==> config.mk <==
export PLATFORM = ihp-sg13g2
export DESIGN_NAME = uart_tx_frame_flat
export DESIGN_NICKNAME = d
export VERILOG_FILES = /design/src/rtl/uart_tx_frame_if.sv /design/src/rtl/uart_tx_frame.sv /design/src/flat_wrapper.sv
export SDC_FILE = /design/constraint.sdc
export NUM_CORES = 1
export LEC_CHECK = 0
export ABC_AREA = 1
export ABC_CLOCK_PERIOD_IN_PS = 1040
export BUFFER_PORTS_ARGS = -buffer_cell sg13g2_buf_2
export CAP_MARGIN = 20
export CORE_MARGIN = 22
export CORE_UTILIZATION = 24
export CTS_CLUSTER_DIAMETER = 150
export DETAILED_ROUTE_END_ITERATION = 8
export PLACE_DENSITY = 0.49
export SLEW_MARGIN = 20
export SYNTH_ARGS = -nofsm -noshare
export SYNTH_HDL_FRONTEND = slang
export SYNTH_SLANG_ARGS = --single-unit
==> constraint.sdc <==
create_clock -name clk_i -period 1.04 [get_ports clk_i]
set_clock_uncertainty 0.15 [all_clocks]
set_input_delay 0.104 -clock clk_i [delete_from_list [all_inputs] [get_ports clk_i]]
set_output_delay 0.104 -clock clk_i [all_outputs]
set_load 0.02 [all_outputs]
==> src/rtl/uart_tx_frame_if.sv <==
// Input-side word handshake for uart_tx_frame: source drives word and valid, transmitter returns ready.
interface uart_tx_frame_if #(
    parameter int DATA_W = 8
);
    logic [DATA_W-1:0] data_i;
    logic              data_i_v;
    logic              data_i_rdy;

    modport master (output data_i, data_i_v, input data_i_rdy);
    modport slave  (input data_i, data_i_v, output data_i_rdy);
endinterface

==> src/rtl/uart_tx_frame.sv <==
// Parametrised UART transmitter: start bit, DATA_W data bits LSB first, optional parity,
// 1 or 2 stop bits, each bit held CLKS_PER_BIT clocks; valid/ready word input.
module uart_tx_frame #(
    parameter int DATA_W       = 8,
    parameter int CLKS_PER_BIT = 16,
    parameter int PARITY       = 0,
    parameter int STOP_BITS    = 1
) (
    input  logic           clk_i,
    input  logic           rst_n_i,
    uart_tx_frame_if.slave in_if,
    output logic           tx_o,
    output logic           busy_o,
    output logic           done_o
);
    localparam int BW = (CLKS_PER_BIT > 1) ? $clog2(CLKS_PER_BIT) : 1;
    localparam int NW = $clog2(DATA_W + 1);
    localparam logic [BW-1:0] BAUD_LAST = BW'(CLKS_PER_BIT - 1);
    localparam logic [BW-1:0] BAUD_PRE  = BW'(CLKS_PER_BIT - 2);
    localparam logic [NW-1:0] BIT_LAST  = NW'(DATA_W - 1);
    localparam logic          SBIT_LAST = (STOP_BITS == 2);

    generate
        if (DATA_W < 5 || DATA_W > 9) begin : g_bad_data_w
            $error("uart_tx_frame: DATA_W must be 5..9");
        end
        if (CLKS_PER_BIT < 2) begin : g_bad_cpb
            $error("uart_tx_frame: CLKS_PER_BIT must be >= 2");
        end
        if (PARITY < 0 || PARITY > 2) begin : g_bad_parity
            $error("uart_tx_frame: PARITY must be 0, 1 or 2");
        end
        if (STOP_BITS < 1 || STOP_BITS > 2) begin : g_bad_stop
            $error("uart_tx_frame: STOP_BITS must be 1 or 2");
        end
    endgenerate

    typedef enum logic [2:0] {IDLE, START, DATA, PAR, STOP} state_t;

    state_t            state;
    logic [BW-1:0]     baud;
    logic [NW-1:0]     nbit;
    logic              sbit;
    logic [DATA_W-1:0] shift;
    logic              par_bit;
    logic              baud_end;

    assign baud_end         = (baud == BAUD_LAST);
    assign in_if.data_i_rdy = (state == IDLE);

    always_ff @(posedge clk_i or negedge rst_n_i) begin
        if (!rst_n_i) begin
            state   <= IDLE;
            tx_o    <= 1'b1;
            busy_o  <= 1'b0;
            done_o  <= 1'b0;
            baud    <= '0;
            nbit    <= '0;
            sbit    <= 1'b0;
            shift   <= '0;
            par_bit <= 1'b0;
        end else begin
            done_o <= 1'b0;
            case (state)
                IDLE: begin
                    tx_o   <= 1'b1;
                    busy_o <= 1'b0;
                    baud   <= '0;
                    if (in_if.data_i_v) begin
                        // Parity is taken from the word as accepted; shift is consumed later.
                        shift   <= in_if.data_i;
                        par_bit <= (PARITY == 1) ? ~^in_if.data_i : ^in_if.data_i;
                        nbit    <= '0;
                        sbit    <= 1'b0;
                        state   <= START;
                        tx_o    <= 1'b0;
                        busy_o  <= 1'b1;
                    end
                end
                START: begin
                    if (baud_end) begin
                        baud  <= '0;
                        state <= DATA;
                        tx_o  <= shift[0];
                    end else begin
                        baud <= baud + 1'b1;
                    end
                end
                DATA: begin
                    if (baud_end) begin
                        baud <= '0;
                        if (nbit == BIT_LAST) begin
                            if (PARITY != 0) begin
                                state <= PAR;
                                tx_o  <= par_bit;
                            end else begin
                                state <= STOP;
                                tx_o  <= 1'b1;
                            end
                        end else begin
                            shift <= shift >> 1;
                            tx_o  <= shift[1];
                            nbit  <= nbit + 1'b1;
                        end
                    end else begin
                        baud <= baud + 1'b1;
                    end
                end
                PAR: begin
                    if (baud_end) begin
                        baud  <= '0;
                        state <= STOP;
                        tx_o  <= 1'b1;
                    end else begin
                        baud <= baud + 1'b1;
                    end
                end
                STOP: begin
                    // Raised one cycle early so the registered pulse lands on the final cycle.
                    if (sbit == SBIT_LAST && baud == BAUD_PRE) done_o <= 1'b1;
                    if (baud_end) begin
                        baud <= '0;
                        if (sbit == SBIT_LAST) begin
                            state  <= IDLE;
                            busy_o <= 1'b0;
                        end else begin
                            sbit <= 1'b1;
                        end
                    end else begin
                        baud <= baud + 1'b1;
                    end
                end
                default: begin
                    state  <= IDLE;
                    tx_o   <= 1'b1;
                    busy_o <= 1'b0;
                    baud   <= '0;
                end
            endcase
        end
    end
endmodule
==> src/flat_wrapper.sv <==
// flat-port wrapper written by rule: the top's interface ports become plain ports
module uart_tx_frame_flat 
#(
    parameter int DATA_W       = 8,
    parameter int CLKS_PER_BIT = 16,
    parameter int PARITY       = 0,
    parameter int STOP_BITS    = 1
)
  (clk_i, rst_n_i, tx_o, busy_o, done_o, in_if_data_i, in_if_data_i_v, in_if_data_i_rdy);
  uart_tx_frame_if #(.DATA_W(DATA_W)) in_if_i ();
  input  logic clk_i;
  input  logic rst_n_i;
  output logic tx_o;
  output logic busy_o;
  output logic done_o;
  input wire logic [$bits(in_if_i.data_i)-1:0] in_if_data_i;
  input wire logic [$bits(in_if_i.data_i_v)-1:0] in_if_data_i_v;
  output wire logic [$bits(in_if_i.data_i_rdy)-1:0] in_if_data_i_rdy;
  assign in_if_i.data_i = in_if_data_i;
  assign in_if_i.data_i_v = in_if_data_i_v;
  assign in_if_data_i_rdy = in_if_i.data_i_rdy;
  uart_tx_frame #(.DATA_W(DATA_W), .CLKS_PER_BIT(CLKS_PER_BIT), .PARITY(PARITY), .STOP_BITS(STOP_BITS)) u_core (.clk_i(clk_i), .rst_n_i(rst_n_i), .in_if(in_if_i), .tx_o(tx_o), .busy_o(busy_o), .done_o(done_o));
endmodule
==> ihp-sg13g2_excerpts/config.mk <==
# Excerpt of ihp-sg13g2/config.mk
# A value set with ?= is a default, which the design's own settings replace.
export DONT_USE_CELLS += \
sg13g2_lgcp_1 \
sg13g2_sighold \
sg13g2_slgcp_1 \
sg13g2_dfrbp_2
export CORE_MARGIN ?= 17.5
export PLACE_DENSITY ?= 0.65
export MIN_ROUTING_LAYER    ?= Metal2
export MAX_ROUTING_LAYER    ?= Metal5
==> ihp-sg13g2_excerpts/tech.lef <==
# Excerpt of ihp-sg13g2/lef/sg13g2_tech.lef
LAYER Metal1
  TYPE ROUTING ;
  DIRECTION HORIZONTAL ;
  PITCH 0.42 ;
  WIDTH 0.16 ;
END Metal1
LAYER Metal2
  TYPE ROUTING ;
  DIRECTION VERTICAL ;
  PITCH 0.48 ;
  WIDTH 0.20 ;
END Metal2
LAYER Metal3
  TYPE ROUTING ;
  DIRECTION HORIZONTAL ;
  PITCH 0.42 ;
  WIDTH 0.20 ;
END Metal3
LAYER Metal4
  TYPE ROUTING ;
  DIRECTION VERTICAL ;
  PITCH 0.48 ;
  WIDTH 0.20 ;
END Metal4
LAYER Metal5
  TYPE ROUTING ;
  DIRECTION HORIZONTAL ;
  PITCH 0.42 ;
  WIDTH 0.20 ;
END Metal5
# Excerpt of ihp-sg13g2/lef/sg13g2_stdcell.lef
SITE CoreSite
  CLASS CORE ;
  SIZE 0.48 BY 3.78 ;
END CoreSite
==> ihp-sg13g2_excerpts/setRC.tcl <==
# Excerpt of ihp-sg13g2/setRC.tcl
# Resistance in kohm and capacitance in pF, per um of wire. Final timing uses extracted values instead.
set_layer_rc -layer Metal2 -resistance 2.53519E-03 -capacitance 1.69121E-04
set_layer_rc -layer Metal3 -resistance 1.54329E-03 -capacitance 1.82832E-04
set_layer_rc -layer Metal4 -resistance 6.31424E-04 -capacitance 1.66454E-04
set_layer_rc -layer Metal5 -resistance 6.84051E-04 -capacitance 8.57431E-05
set_wire_rc -signal -resistance 2.07259E-03 -capacitance 1.73072E-04
set_wire_rc -clock -resistance 2.48603E-03 -capacitance 1.44812E-04
==> ihp-sg13g2_excerpts/cells.lib <==
/* An excerpt, not the whole library; the values are those that the flow read. It holds, for a
   selection of cell families, the type with the most instances after synthesis of run 1. It also
   covers part of the worst setup path after layout of run 1. Delay tables are given for some arcs
   of that path, cut to the rows and columns near its slews and loads. Everything else is left out.
   */
/* ihp-sg13g2/lib/sg13g2_stdcell_typ_1p20V_25C.lib */
library (sg13g2_stdcell_typ_1p20V_25C) {
  delay_model : table_lookup;
  capacitive_load_unit (1,pf);
  leakage_power_unit : "1pW";
  time_unit : "1ns";
  voltage_unit : "1V";
  input_threshold_pct_fall : 50;
  input_threshold_pct_rise : 50;
  nom_temperature : 25;
  nom_voltage : 1.2;
  output_threshold_pct_fall : 50;
  output_threshold_pct_rise : 50;
  slew_lower_threshold_pct_fall : 20;
  slew_lower_threshold_pct_rise : 20;
  slew_upper_threshold_pct_fall : 80;
  slew_upper_threshold_pct_rise : 80;
  operating_conditions (sg13g2_stdcell_typ_1p20V_25C) {
    process : 1;
    temperature : 25;
    voltage : 1.2;
  }
  lu_table_template (TIMING_DELAY_7x7ds1) {
    variable_1 : input_net_transition;
    variable_2 : total_output_net_capacitance;
  }
  cell (sg13g2_buf_8) {
    area : 23.5872;
    pin (X) {
      direction : "output";
      function : "A";
      timing () {
        related_pin : "A";
        timing_sense : positive_unate;
        timing_type : combinational;
        cell_fall (TIMING_DELAY_7x7ds1) {
          index_1 ("0.0186, 0.0966");
          index_2 ("0.001, 0.1872");
          values ( \
            "0.0630408, 0.128584", \
            "0.100198, 0.166951" \
          );
        }
      }
    }
    pin (A) {
      direction : "input";
      capacitance : 0.00856578;
    }
  }
  cell (sg13g2_dfrbpq_1) {
    area : 48.9888;
    cell_leakage_power : 510.516;
    pin (Q) {
      direction : "output";
      function : "IQ";
    }
    pin (CLK) {
      direction : "input";
      capacitance : 0.00276968;
    }
    pin (D) {
      direction : "input";
      capacitance : 0.00141962;
    }
    pin (RESET_B) {
      direction : "input";
      capacitance : 0.00508666;
    }
    ff (IQ,IQN) {
      clear : "RESET_B'";
      clocked_on : "CLK";
      next_state : "D";
    }
  }
  cell (sg13g2_dfrbpq_2) {
    area : 50.8032;
    pin (Q) {
      direction : "output";
      function : "IQ";
      timing () {
        related_pin : "CLK";
        timing_sense : non_unate;
        timing_type : rising_edge;
        cell_fall (TIMING_DELAY_7x7ds1) {
          index_1 ("0.0186, 0.0966");
          index_2 ("0.001, 0.0468, 0.078");
          values ( \
            "0.166796, 0.229169, 0.264228", \
            "0.204373, 0.266674, 0.301771" \
          );
        }
      }
    }
    pin (CLK) {
      direction : "input";
      capacitance : 0.00277906;
    }
    pin (D) {
      direction : "input";
      capacitance : 0.00142328;
    }
    pin (RESET_B) {
      direction : "input";
      capacitance : 0.00513072;
    }
    ff (IQ,IQN) {
      clear : "RESET_B'";
      clocked_on : "CLK";
      next_state : "D";
    }
  }
  cell (sg13g2_inv_1) {
    area : 5.4432;
    cell_leakage_power : 63.0032;
    pin (Y) {
      direction : "output";
      function : "!(A)";
    }
    pin (A) {
      direction : "input";
      capacitance : 0.00286745;
    }
  }
  cell (sg13g2_nand2_1) {
    area : 7.2576;
    cell_leakage_power : 81.2456;
    pin (Y) {
      direction : "output";
      function : "!(A*B)";
    }
    pin (A) {
      direction : "input";
      capacitance : 0.00288593;
    }
    pin (B) {
      direction : "input";
      capacitance : 0.00297812;
    }
  }
  cell (sg13g2_nand2_2) {
    area : 10.8864;
    pin (Y) {
      direction : "output";
      function : "!(A*B)";
      timing () {
        related_pin : "B";
        timing_sense : negative_unate;
        timing_type : combinational;
        cell_fall (TIMING_DELAY_7x7ds1) {
          index_1 ("0.0186, 0.0966, 0.174");
          index_2 ("0.001, 0.0468");
          values ( \
            "0.0335398, 0.133185", \
            "0.0573555, 0.170153", \
            "0.0707263, 0.201703" \
          );
        }
      }
    }
    pin (A) {
      direction : "input";
      capacitance : 0.00559162;
    }
    pin (B) {
      direction : "input";
      capacitance : 0.00571313;
    }
  }
  cell (sg13g2_nand3_1) {
    area : 9.072;
    pin (Y) {
      direction : "output";
      function : "!(A*B*C)";
      timing () {
        related_pin : "B";
        timing_sense : negative_unate;
        timing_type : combinational;
        cell_rise (TIMING_DELAY_7x7ds1) {
          index_1 ("0.0186, 0.0966");
          index_2 ("0.001, 0.0234, 0.039");
          values ( \
            "0.0295372, 0.0930953, 0.136422", \
            "0.057047, 0.136423, 0.18092" \
          );
        }
      }
    }
    pin (A) {
      direction : "input";
      capacitance : 0.00287977;
    }
    pin (B) {
      direction : "input";
      capacitance : 0.00300949;
    }
    pin (C) {
      direction : "input";
      capacitance : 0.00297917;
    }
  }
  cell (sg13g2_nor2_1) {
    area : 7.2576;
    cell_leakage_power : 82.9235;
    pin (Y) {
      direction : "output";
      function : "!(A+B)";
    }
    pin (A) {
      direction : "input";
      capacitance : 0.00304068;
    }
    pin (B) {
      direction : "input";
      capacitance : 0.00291906;
    }
  }
  cell (sg13g2_nor2_2) {
    area : 10.8864;
    pin (Y) {
      direction : "output";
      function : "!(A+B)";
      timing () {
        related_pin : "A";
        timing_sense : negative_unate;
        timing_type : combinational;
        cell_rise (TIMING_DELAY_7x7ds1) {
          index_1 ("0.0186, 0.0966");
          index_2 ("0.001, 0.0234, 0.039");
          values ( \
            "0.0393946, 0.106203, 0.15156", \
            "0.0627281, 0.136898, 0.183051" \
          );
        }
      }
      timing () {
        related_pin : "B";
        timing_sense : negative_unate;
        timing_type : combinational;
        cell_rise (TIMING_DELAY_7x7ds1) {
          index_1 ("0.0966, 0.174");
          index_2 ("0.001, 0.0234, 0.039");
          values ( \
            "0.0515849, 0.133242, 0.179925", \
            "0.062146, 0.161613, 0.212425" \
          );
        }
      }
    }
    pin (A) {
      direction : "input";
      capacitance : 0.00580332;
    }
    pin (B) {
      direction : "input";
      capacitance : 0.00560432;
    }
  }
  cell (sg13g2_o21ai_1) {
    area : 9.072;
    cell_leakage_power : 126.64;
    pin (Y) {
      direction : "output";
      function : "!((A1+A2)*B1)";
    }
    pin (A1) {
      direction : "input";
      capacitance : 0.00337155;
    }
    pin (A2) {
      direction : "input";
      capacitance : 0.0033406;
    }
    pin (B1) {
      direction : "input";
      capacitance : 0.00320963;
    }
  }
}
## Cells and area after synthesis of run 1, for the excerpt's cell types

Cells by type:

| library cell | number | area of all instances (um2) |
|---|---|---|
| nand2_1 | 35 | 254.0 |
| inv_1 | 25 | 136.1 |
| dfrbpq_1 | 22 | 1,077.8 |
| nand2_2 | 22 | 239.5 |
| nand3_1 | 16 | 145.2 |
| nor2_1 | 15 | 108.9 |
| o21ai_1 | 8 | 72.6 |
| nor2_2 | 6 | 65.3 |
| buf_8 | 1 | 23.6 |
| types not in the excerpt (9) | 19 | 226.8 |
| all cells | 169 | 2,349.6 |

## Cell delays on the worst setup path of the routed design of run 1

With extracted wires. A load is pins plus wire; the timer also models wire resistance, so a delay can differ from the table's value at that load.

- Path type: register -> register
- Launch clock arrival: 0.1892 ns

Arc by arc:

| library cell | pins | edges | wire delay to the input (ns) | slew at the input (ns) | fanout | output load (pF) | arc delay (ns) |
|---|---|---|---|---|---|---|---|
| dfrbpq_2 | CLK to Q | rise to fall | 0.0000 | 0.0473 | 3 | 0.0150 | 0.1995 |
| nor2_2 | A to Y | fall to rise | 0.0002 | 0.0359 | 4 | 0.0190 | 0.0994 |
| nand2_2 | B to Y | rise to fall | 0.0001 | 0.0951 | 5 | 0.0297 | 0.1273 |
| nor2_2 | B to Y | fall to rise | 0.0002 | 0.1028 | 2 | 0.0094 | 0.0837 |
| nor2_2 | A to Y | rise to fall | 0.0001 | 0.0678 | 6 | 0.0291 | 0.0840 |
| buf_8 | A to X | fall to fall | 0.0003 | 0.0635 | 1 | 0.0105 | 0.0878 |
| buf_8 | A to X | fall to fall | 0.0002 | 0.0211 | 6 | 0.0248 | 0.0725 |
| nand3_1 | B to Y | fall to rise | 0.0002 | 0.0244 | 1 | 0.0064 | 0.0473 |
| nand2_2 | B to Y | rise to fall | 0.0000 | 0.0491 | 1 | 0.0039 | 0.0496 |

- Arrival time: 1.0416 ns
- Required time: 0.9677 ns
- Setup slack: -0.0740 ns

==> results of run 1 <==
## power by group through the flow
stage,sequential (mW),clock [mW],combinational [mW]
final,1.70,0.374,1.64
after global routing,1.71,0.418,1.84
after CTS,1.69,0.392,1.55
after detailed placement,1.70,0,1.45
after global placement,1.69,0,1.46
after floorplan,1.70,0,1.01
## worst max-delay path: cells and delay by family, from the launching register on
| kind | cells | cell delay [ns] |
|---|---|---|
| simple gates | 6 | 0.49 |
| flops | 1 | 0.20 |
| buf+inv | 2 | 0.16 |
## layer usage
| metal | GRT usage | part of all wire | vias to the layer above | routed length, um |
|---|---|---|---|---|
| Metal5 | 0 | 0 | - | 0 |
| Metal4 | 0 | 0.0069 | 0 | 29 |
| Metal3 | 0.0528 | 0.44 | 6 | 1840 |
| Metal2 | 0.0738 | 0.55 | 493 | 2330 |
| Metal1 | - | - | 684 | - |
## final timing paths
| check | depth (start not counted) | endpoint | start | slack, ns |
|---|---|---|---|---|
| worst max-delay path | 8 | u_core.shift[0]$_DFFE_PN0P_ | u_core.state[2]$_DFFE_PN0P_ | -0.07 |
| worst min-delay path | 5 | u_core.shift[6]$_DFFE_PN0P_ | in_if_data_i[6] | 0.03 |
| worst max register to register | 8 | u_core.shift[0]$_DFFE_PN0P_ | u_core.state[2]$_DFFE_PN0P_ | -0.07 |
| worst min register to register | 2 | u_core.shift[1]$_DFFE_PN0P_ | u_core.shift[1]$_DFFE_PN0P_ | 0.14 |
| max in group asynchronous | 3 | u_core.shift[2]$_DFFE_PN0P_ | rst_n_i | 0.10 |
| min in group asynchronous | 2 | u_core.nbit[1]$_DFFE_PN0P_ | rst_n_i | 0.35 |
## metrics by stage
step,std cells,hold WS (ns),setup WS (ns),util,power [mW]
floorplan,169,0.0510,-0.0443,-,2.71
CTS,237,0.0215,-0.0741,0.318,3.64
global placement,223,0.127,-0.0841,0.296,3.16
global route,240,0.0179,-0.145,0.327,3.97
finish,240,0.0253,-0.0740,0.327,3.71
detailed placement,223,0.129,-0.105,0.296,3.15
## cells in the final DEF (no fill, tap or decap), drive strengths merged
cell type,n
buf,70
nor2,21
a21oi,4
nand3,16
o21ai,8
nand2b,2
inv,27
nand2,57
nor3,6
nand4,1
dfrbpq,22
dlygate4sd3,3
nor2b,1
a21o,1
nor4,1
## logic make-up after synthesis
family          after synthesis
compound gates               13
flops                        22
buf+inv                      29
simple gates                105
## cell usage after synthesis (2+ instances only)
cell and count:
sg13g2_a21oi_1 4, sg13g2_buf_4 2, sg13g2_dfrbpq_1 22, sg13g2_inv_1 25, sg13g2_nand2_1 35, sg13g2_nand2_2 22, sg13g2_nand2b_1 2, sg13g2_nand3_1 16
sg13g2_nor2_1 15, sg13g2_nor2_2 6, sg13g2_nor3_1 6, sg13g2_o21ai_1 8
## registers in the layout, indices dropped and copies added, names as in the netlist
signal         cells
u_core.busy_o      1
u_core.tx_o        1
u_core.state       3
u_core.baud        4
u_core.done_o      1
u_core.shift       8
u_core.nbit        4
## layout make-up
class / count / share of cell area
sequential: 22 / 0.358
timing repair buffer: 68 / 0.207
multi-input combinational: 118 / 0.361
clock inverter: 2 / 0.00358
inverter: 25 / 0.0466
clock buffer: 5 / 0.0239
## repair_timing
item	CTS	global route
hold endpoints to repair	4	0
resized for setup	11	10
endpoints found under the setup margin	19	22
pin swaps	9	8
setup buffers	5	4
hold buffers	3	0
==> results by group, run 1 <==
Synthesis
  – Share of synthesized area spent on multiplexers: 0
  – Main combinational cell family by area after synthesis: simple AND/OR/NAND/NOR gates
  – Compound-cell area share of the yosys netlist: 0.0517
  – Number of nets produced by synthesis: between 150 and 200
  – Area share of and/or/nand/nor cells after synthesis: 0.390
  – Average size of a mapped cell: approximately 14 sq um
  – Portion of synthesized cell area occupied by the leading cell type: 0.459
  – Cells taking the most area after synthesis: sg13g2_dfrbpq_1 46%, sg13g2_nand2_1 11%, sg13g2_nand2_2 10%
  – Number of flip-flops and latches in the synthesized netlist: 22
  – Syn Std Cell Area: between 2000 and 2500 sq um
  – Number of instances in the synthesized netlist: between 150 and 200
  – Largest area contributor in the synthesized netlist: sg13g2_dfrbpq_1
  – Distinct cells, synth: 18
  – Sequential fraction of the synthesis area: 0.459
  – Share of the synthesized netlist area taken by xor and xnor gates: 0
  – Most instantiated flip-flop cell in the synthesis netlist: sg13g2_dfrbpq_1
  – Total number of yosys warnings: 1

Status
  – Failing checks: setup timing
  – Run status: finished with violations

Route
  – 1st-iter DRT viols: 30
  – Residual DRC count: 0
  – Total wire length after detailed routing: around 4200 um
  – Number of routed nets with antenna violations: 0
  – Vias: 1183
  – Detailed-route vias per instance: slightly below 5
  – Router iterations before antenna repair: 2
  – Average routed wire per standard cell: 17.5 um

Worst setup path
  – Capturing element type of the critical path: register
  – Startpoint Class: register
  – Worst path required time: 0.97 ns
  – Setup Crit Path Kind: reg2reg
  – Slowest cell on crit path: sg13g2_dfrbpq_2
  – Worst path cell trace: nor2_2, nand2_2, nor2_2, nor2_2, buf_8, buf_8, nand3_1, nand2_2
  – Most repeated library cell on the critical path: sg13g2_nor2_2
  – Critical Path AT: 1.04 ns
  – Peak per-stage delay on the critical path: roughly 0.2 ns
  – Max FO, Critical Path: 6

Power and ir drop
  – PD cells: around 1200 nW/um^2
  – Switching part of the total: 0.318
  – Sequential fraction of design power: 0.457
  – Share of power burned in the clock network: 0.101
  – P_int: between 2 and 3 mW
  – Psw: 1.18 mW
  – VDD IR max: between 15 and 20 mV
  – Share of total power in combinational logic: 0.442
  – Reported leakage power: about 400 nW

Timing
  – Slew Limit Headroom: 0.910
  – Final count of pins violating max slew: 0
  – Setup violations, final: 15
  – Final sum of negative setup slack: -0.778 ns
  – Shortest clock period the worst path allows after layout: 1.11 ns
  – Post-route setup slack: -0.0740 ns
  – Final clock period utilization by the worst path: 1.07
  – Number of max-fanout violations in the final report: 0
  – Total count of hold-check failures in the final report: 0
  – RSZ-0062 raised after global routing: true
  – Pin slew with the least headroom to its limit: approximately 0.23 ns
  – Maximum achievable frequency: between 800 and 900 MHz

Place
  – Total cell area at the placement stage: between 2000 and 3000 sq um
  – Final weighted congestion of routability-driven global placement: approximately 0.48
  – Post-DP HPWL: ~3300 um
  – Number of I/O port buffers: 14

Floorplan
  – Row cnt: 25
  – Tap Cells: 0
  – Effective utilization at floorplan: 0.253
  – Placeable core region: 9300 sq um
  – Horizontal die dimension: between 100 and 150 um
  – Area of the die: 20400 sq um
  – Y dimension of the die: approximately 140 um
  – Total I/O pin count: 15

Clocking
  – Total number of clock tree sinks: 22
  – Clock Latency Late Sink: between 0.15 and 0.2 ns
  – Register clock-pin slew on the reported worst setup and hold paths: about 0.050 ns
  – Buffers from clock root to sink, at most: 2
  – CTS buffer count: 5
  – Number of H-tree levels: 2
  – CTS tree: built
  – Cell at the root of the clock tree: sg13g2_buf_4

Layout
  – Layout overhead on the synthesized area: 29.3%
  – Antenna diode count: 0
  – Filler Cells Inserted: about 650
  – Final instance area: roughly 3000 sq um
  – Share of cells above drive strength 1: 0.325
  – FF+latch area: roughly 1100 sq um
  – Area taken by multi-input logic gates: roughly 1100 sq um
  – Nets: 251

Worst hold path
  – Class of the tightest hold or removal check: in2reg

Global routing
  – Total routing resource utilization after global routing: 0.0310
  – First-pass GRT wire length: 7030 um
  – Largest net degree at the start of global routing: 9
  – Number of antenna violations at the first check in global routing: 0
  – Remaining Overflow, GRT: 0
  – Number of global-route vias before repair: between 1000 and 1500

Job
  – Maxcap violations: 0
(Power assumes the default switching activity.)
==> run 2, diff against run 1 <==
--- a/config.mk
+++ b/config.mk
@@ -13,7 +13,9 @@
 export CORE_UTILIZATION = 24
 export CTS_CLUSTER_DIAMETER = 150
 export DETAILED_ROUTE_END_ITERATION = 8
+export GPL_ROUTABILITY_DRIVEN = 0
 export PLACE_DENSITY = 0.49
+export SKIP_CTS_REPAIR_TIMING = 1
 export SLEW_MARGIN = 20
 export SYNTH_ARGS = -nofsm -noshare
 export SYNTH_HDL_FRONTEND = slang
==> run 2 against run 1 <==
  * The run still ends with setup timing unresolved
  * Utilization shrank 0.29 points
  * Critical path depth stayed put
  * Clock power hardly changed
  * Count of clock-buffer cells in the layout stayed put
  * Routed wire length down 0.93%
  * Final area fell by 0.90%
  * Global-route usage is 0.076 points lower
  * Largest cell class is now sequential cells
  * Highest routed layer unchanged
==> results by group, run 2 (synthesized netlist as in run 1, its figures left out) <==
Status
  – Run status: finished with violations
  – Failing checks: setup timing

Clocking
  – Register clock-pin slew on the reported worst setup and hold paths: 0.05 ns (about the same)
  – Clock Latency Late Sink: 0.19 ns (about the same)
  – Buffers from clock root to sink, at most: 2 (unchanged)
  – CTS buffer count: 5 (unchanged)
  – Number of H-tree levels: 2 (unchanged)
  – Cell at the root of the clock tree: sg13g2_buf_4
  – Total number of clock tree sinks: 22 (unchanged)
  – CTS tree: built

Timing
  – Pin slew with the least headroom to its limit: 0.225 ns (-0.000594 ns)
  – Final clock period utilization by the worst path: 1.06 (-0.00702)
  – Maximum achievable frequency: 904 MHz (+0.66%)
  – Final count of pins violating max slew: 0 (unchanged)
  – RSZ-0062 raised after global routing: true
  – Slew Limit Headroom: 0.910 (about the same)
  – Final-layout worst hold slack: 0.0265 ns (+0.00127 ns)
  – Final sum of negative setup slack: -0.732 ns (+0.0465 ns)
  – Number of max-fanout violations in the final report: 0 (unchanged)
  – Shortest clock period the worst path allows after layout: 1.11 ns (-0.00730 ns)
  – Post-route setup slack: -0.0667 ns (+0.00730 ns)
  – Setup violations, final: 16 (+1)
  – Total count of hold-check failures in the final report: 0 (unchanged)

Route
  – Average routed wire per standard cell: 17.3 um (-0.93%)
  – Router iterations before antenna repair: 3 (+1)
  – Total wire length after detailed routing: 4160 um (-0.93%)
  – Vias: 1167 (-1.4%)
  – Metal4 routed wirelength: 21 um (-28%)
  – Routed wire length on Metal3: 1830 um (-0.38%)
  – Number of routed nets with antenna violations: 0 (unchanged)
  – Wire length the detailed router placed on Metal2: 2310 um (-0.99%)
  – 1st-iter DRT viols: 24 (-20%)
  – Detailed-route vias per instance: 4.86 (-1.4%)
  – Residual DRC count: 0 (unchanged)

Power and ir drop
  – Reported leakage power: 403 nW (+0.21%)
  – Share of total power in combinational logic: 0.435 (-0.007)
  – P_int: 2.50 mW (-1.3%)
  – Sequential fraction of design power: 0.463 (+0.006)
  – VDD IR max: 13.9 mV (-19%)
  – PD cells: 1220 nW/um^2 (-0.35%)
  – Share of power burned in the clock network: 0.102 (about the same)
  – Switching part of the total: 0.318 (about the same)
  – Psw: 1.17 mW (-1.1%)

Floorplan
  – Tap Cells: 0 (unchanged)
  – Total I/O pin count: 15 (unchanged)
  – Row cnt: 25 (unchanged)
  – Area of the die: 20400 sq um (unchanged)
  – Effective utilization at floorplan: 0.253 (unchanged)
  – Horizontal die dimension: 143 um (unchanged)
  – Placeable core region: 9300 sq um (unchanged)
  – Y dimension of the die: 143 um (unchanged)

Global routing
  – First-pass GRT wire length: 6840 um (-2.8%)
  – Number of global-route vias before repair: 1222 (-3.0%)
  – Remaining Overflow, GRT: 0 (unchanged)
  – Largest net degree at the start of global routing: 9 (unchanged)
  – Number of antenna violations at the first check in global routing: 0 (unchanged)
  – Total routing resource utilization after global routing: 0.0303 (-0.000757)

Worst setup path
  – Startpoint Class: register
  – Worst path required time: 0.96 ns (about the same)
  – Max FO, Critical Path: 6 (unchanged)
  – Capturing element type of the critical path: register
  – Setup Crit Path Kind: reg2reg
  – Critical Path AT: 1.03 ns (about the same)

Layout
  – Max reg flops: 8 (unchanged)
  – Layout overhead on the synthesized area: 28.1%
  – Most frequent standard cell in the layout excluding fill and tap cells: sg13g2_buf_1
  – Antenna diode count: 0 (unchanged)
  – Nets: 251 (unchanged)
  – Share of cells above drive strength 1: 0.317 (-0.00833)
  – Register with the most flip-flops: u_core.shift
  – Most used cells in the layout excluding fill and tap cells: 39 x sg13g2_buf_1, 29 x sg13g2_nand2_1, 28 x sg13g2_nand2_2
  – Leading registers by flop count: u_core.shift: 8 flops, u_core.baud: 4 flops, u_core.nbit: 4 flops

Place
  – Number of I/O port buffers: 14 (unchanged)
  – Post-DP HPWL: 3320 um (unchanged)

Worst hold path
  – Class of the tightest hold or removal check: in2reg

Job
  – Maxcap violations: 0 (unchanged)
[run 2: final timing paths]
path / from / end / slack [ns] / cells past startpoint
worst max-delay path: u_core.state[2]$_DFFE_PN0P_ / u_core.shift[7]$_DFFE_PN0P_ / -0.07 / 8
worst min-delay path: in_if_data_i_v / u_core.busy_o$_DFFE_PN0P_ / 0.03 / 4
worst max register to register: u_core.state[2]$_DFFE_PN0P_ / u_core.shift[7]$_DFFE_PN0P_ / -0.07 / 8
worst min register to register: u_core.shift[1]$_DFFE_PN0P_ / u_core.shift[1]$_DFFE_PN0P_ / 0.14 / 2
max in group asynchronous: rst_n_i / u_core.shift[2]$_DFFE_PN0P_ / 0.10 / 3
min in group asynchronous: rst_n_i / u_core.nbit[1]$_DFFE_PN0P_ / 0.35 / 2
[run 2: critical path: stages (launching register included)]
cell and delay (ns):
sg13g2_dfrbpq_2 0.20, sg13g2_nor2_2 0.10, sg13g2_nand2_2 0.12, sg13g2_nor2_2 0.08, sg13g2_nor2_2 0.08, sg13g2_nand2_2 0.07
sg13g2_buf_2 0.10, sg13g2_nand2_2 0.05, sg13g2_nand2_2 0.03
[run 2: power by group through the flow]
stage | Combinational (mW) | Clock [mW] | Sequential [mW]
5_1_grt | 1.79 | 0.418 | 1.71
3_3_place_gp | 1.46 | 0 | 1.69
4_1_cts | 1.46 | 0.392 | 1.68
2_1_floorplan | 1.01 | 0 | 1.70
3_5_place_dp | 1.45 | 0 | 1.70
6_report | 1.59 | 0.374 | 1.70
[run 2: final cells by class]
cell class              instances  area, sq um
clock inverters                 2         10.9
inverters                      25          142
fillers                       649         6290
repair buffers                 68          617
multi-input cells             118         1080
clock buffers                   5         72.6
flip-flops and latches         22         1090
[run 2: per-stage QoR]
step	cell area [sq um]	power [mW]	instances	setup WS, ns	utilization
finish	3010	3.66	240	-0.0667	0.324
global route	3010	3.92	240	-0.147	0.324
CTS	2830	3.53	230	-0.136	0.305
detailed placement	2750	3.15	223	-0.105	0.296
global placement	2750	3.16	223	-0.0841	0.296
floorplan	2360	2.71	169	-0.0443	-
[run 2: layer usage]
layer   global-route usage  part of all wire
Metal2              0.0707              0.55
Metal3              0.0524              0.44
Metal4                   0            0.0050
Metal5                   0                 0
==> run 3, diff against run 2 <==
--- a/config.mk
+++ b/config.mk
@@ -9,11 +9,11 @@
 export ABC_CLOCK_PERIOD_IN_PS = 1040
 export BUFFER_PORTS_ARGS = -buffer_cell sg13g2_buf_2
 export CAP_MARGIN = 20
+export CORE_ASPECT_RATIO = 1.75
 export CORE_MARGIN = 22
 export CORE_UTILIZATION = 24
 export CTS_CLUSTER_DIAMETER = 150
 export DETAILED_ROUTE_END_ITERATION = 8
-export GPL_ROUTABILITY_DRIVEN = 0
 export PLACE_DENSITY = 0.49
 export SKIP_CTS_REPAIR_TIMING = 1
 export SLEW_MARGIN = 20
==> run 3 against run 2 <==
  * The run still ends with setup timing unresolved
  * Routed wire length up 9.5%
  * Largest power group unchanged
  * Critical path type unchanged
  * Flip-flop and latch count unchanged
  * Setup slack worse by 0.031 ns
  * Highest routed layer unchanged
==> results by group, run 3 (synthesized netlist as in run 1, its figures left out) <==
Layout
  – Register with the most flip-flops: u_core.shift
  – Filler Cells Inserted: 666 (+2.6%)
  – Layout overhead on the synthesized area: 30.3%
  – Nets: 250 (-0.40%)
  – Leading registers by flop count: u_core.shift: 8 flops, u_core.baud: 4 flops, u_core.nbit: 4 flops
  – Share of cells above drive strength 1: 0.360 (+0.0432)
  – Max reg flops: 8 (unchanged)
  – Non-filler cells, final: 239 (-0.42%)
  – Area taken by multi-input logic gates: 1100 sq um (+1.3%)
  – Antenna diode count: 0 (unchanged)
  – FF+latch area: 1090 sq um (unchanged)
  – Most frequent standard cell in the layout excluding fill and tap cells: sg13g2_buf_1
  – Most used cells in the layout excluding fill and tap cells: 34 x sg13g2_buf_1, 31 x sg13g2_nand2_2, 26 x sg13g2_nand2_1

Worst setup path
  – Capturing element type of the critical path: register
  – Start point of the critical path: u_core.state[2]$_DFFE_PN0P_
  – End point of the critical path: u_core.shift[1]$_DFFE_PN0P_
  – Reg-to-reg setup timing slack: -0.1 ns (-0.03 ns)
  – Startpoint Class: register
  – Max FO, Critical Path: 7 (+1)
  – Setup Crit Path Kind: reg2reg
  – Worst reg2reg path depth: 7 (-1)
  – Worst path required time: 0.96 ns (about the same)
  – Critical register-to-register path endpoint: u_core.shift[1]$_DFFE_PN0P_
  – Critical Path AT: 1.06 ns (+0.03 ns)
  – Startpoint of the most critical register-to-register path: u_core.state[2]$_DFFE_PN0P_

Global routing
  – Number of antenna violations at the first check in global routing: 0 (unchanged)
  – First-pass GRT wire length: 7070 um (+3.4%)
  – Number of global-route vias before repair: 1132 (-7.4%)
  – Largest net degree at the start of global routing: 9 (unchanged)
  – Remaining Overflow, GRT: 0 (unchanged)
  – Total routing resource utilization after global routing: 0.0316 (+0.00138)

Route
  – 1st-iter DRT viols: 37 (+54%)
  – Top layer reached by signal wires: Metal4
  – Metal4 routed wirelength: 52 um (+150%)
  – Detailed-route vias per instance: 4.98 (+2.4%)
  – Total wire length after detailed routing: 4560 um (+9.5%)
  – Vias: 1190 (+2.0%)
  – Wire length the detailed router placed on Metal2: 2940 um (+28%)
  – Residual DRC count: 0 (unchanged)
  – Routed wire length on Metal3: 1560 um (-15%)
  – Router iterations before antenna repair: 4 (+1)
  – Number of routed nets with antenna violations: 0 (unchanged)
  – Average routed wire per standard cell: 19.1 um (+9.9%)

Floorplan
  – Y dimension of the die: 175 um (+22%)
  – Row cnt: 34 (+36%)
  – Placeable core region: 9560 sq um (+2.8%)
  – Horizontal die dimension: 119 um (-17%)
  – Tap Cells: 0 (unchanged)
  – Area of the die: 20800 sq um (+1.7%)
  – Effective utilization at floorplan: 0.246 (-0.00695)
  – Total I/O pin count: 15 (unchanged)

Power and ir drop
  – Switching part of the total: 0.325 (+0.00713)
  – Reported leakage power: 418 nW (+3.7%)
  – Share of power burned in the clock network: 0.102 (about the same)
  – P_int: 2.56 mW (+2.3%)
  – Psw: 1.23 mW (+5.7%)
  – Share of total power in combinational logic: 0.450 (+0.015)
  – VDD IR max: 9.96 mV (-28%)
  – Sequential fraction of design power: 0.449 (-0.014)
  – PD cells: 1240 nW/um^2 (+1.6%)

Timing
  – Total count of hold-check failures in the final report: 0 (unchanged)
  – Final sum of negative setup slack: -1.20 ns (-0.470 ns)
  – Maximum achievable frequency: 879 MHz (-2.8%)
  – Slew Limit Headroom: 0.929 (+0.0186)
  – RSZ-0062 raised after global routing: true
  – Setup violations, final: 17 (+1)
  – Final clock period utilization by the worst path: 1.09 (+0.0302)
  – Final count of pins violating max slew: 0 (unchanged)
  – Shortest clock period the worst path allows after layout: 1.14 ns (+0.0314 ns)
  – Post-route setup slack: -0.0980 ns (-0.0314 ns)
  – Pin slew with the least headroom to its limit: 0.178 ns (-0.0467 ns)
  – Number of max-fanout violations in the final report: 0 (unchanged)

Clocking
  – Register clock-pin slew on the reported worst setup and hold paths: 0.05 ns (about the same)
  – CTS buffer count: 5 (unchanged)
  – Buffers from clock root to sink, at most: 2 (unchanged)
  – Total number of clock tree sinks: 22 (unchanged)
  – Clock Latency Late Sink: 0.19 ns (about the same)
  – Number of H-tree levels: 2 (unchanged)
  – CTS tree: built
  – Cell at the root of the clock tree: sg13g2_buf_4

Place
  – Placed insts: 226 (+1.3%)
  – Post-DP HPWL: 3560 um (+7.4%)
  – Number of I/O port buffers: 14 (unchanged)
  – Final weighted congestion of routability-driven global placement: between 0.4 and 0.5

Job
  – Maxcap violations: 0 (unchanged)

Status
  – Failing checks: setup timing
  – Run status: finished with violations

Worst hold path
  – Class of the tightest hold or removal check: in2async
## run 3: cell count changes in the layout (fill, tap and decap cells not counted), sizes merged
cell / change
dlygate4sd3: -1
## run 3: critical path: stages, from the launching register on
cell             delay (ns)
sg13g2_dfrbpq_2        0.21
sg13g2_nor2_2          0.11
sg13g2_buf_2           0.11
sg13g2_inv_1           0.05
sg13g2_nor2_2          0.09
sg13g2_buf_4           0.13
sg13g2_nand3_1         0.12
sg13g2_nand2_2         0.05
## run 3: how the worst min path moves through the flow
stage | endpoint | cells after the start | from
2_1_floorplan | u_core.baud[0]$_DFF_PN0_ | 0 | rst_n_i
3_3_place_gp | u_core.shift[4]$_DFFE_PN0P_ | 2 | u_core.shift[4]$_DFFE_PN0P_
3_5_place_dp | u_core.nbit[3]$_DFFE_PN0P_ | 2 | u_core.nbit[3]$_DFFE_PN0P_
4_1_cts | u_core.shift[7]$_DFFE_PN0P_ | 3 | in_if_data_i[7]
5_1_grt | u_core.shift[4]$_DFFE_PN0P_ | 1 | rst_n_i
6_report | u_core.nbit[1]$_DFFE_PN0P_ | 1 | rst_n_i
## run 3: metal layers
metal,vias to the layer above,track usage
Metal1,681,-
Metal2,500,0.0922
Metal3,9,0.0407
Metal4,0,0
Metal5,-,0
## run 3: final cells by class
| type | instances | share of cell area |
|---|---|---|
| multi-input combinational | 118 | 0.358 |
| timing repair buffer | 67 | 0.214 |
| clock inverter | 2 | 0.00355 |
| clock buffer | 5 | 0.0237 |
| sequential | 22 | 0.355 |
| inverter | 25 | 0.0462 |
## run 3: power groups by stage
stage | sequential, mW | combinational [mW] | clock [mW]
floorplan | 1.70 | 1.01 | 0
global placement | 1.70 | 1.53 | 0
detailed placement | 1.70 | 1.53 | 0
CTS | 1.69 | 1.54 | 0.402
global route | 1.72 | 1.89 | 0.432
finish | 1.70 | 1.70 | 0.385
## run 3: through the flow
step	hold slack (ns)	cell area [sq um]	utilization	worst slack (ns)	power [mW]
global route	0.00325	3060	0.320	-0.164	4.05
CTS	-0.0529	2880	0.302	-0.120	3.63
floorplan	0.0510	2360	-	-0.0443	2.71
finish	0.0146	3060	0.320	-0.0980	3.79
detailed placement	0.128	2800	0.293	-0.104	3.23
global placement	0.128	2800	0.293	-0.106	3.23
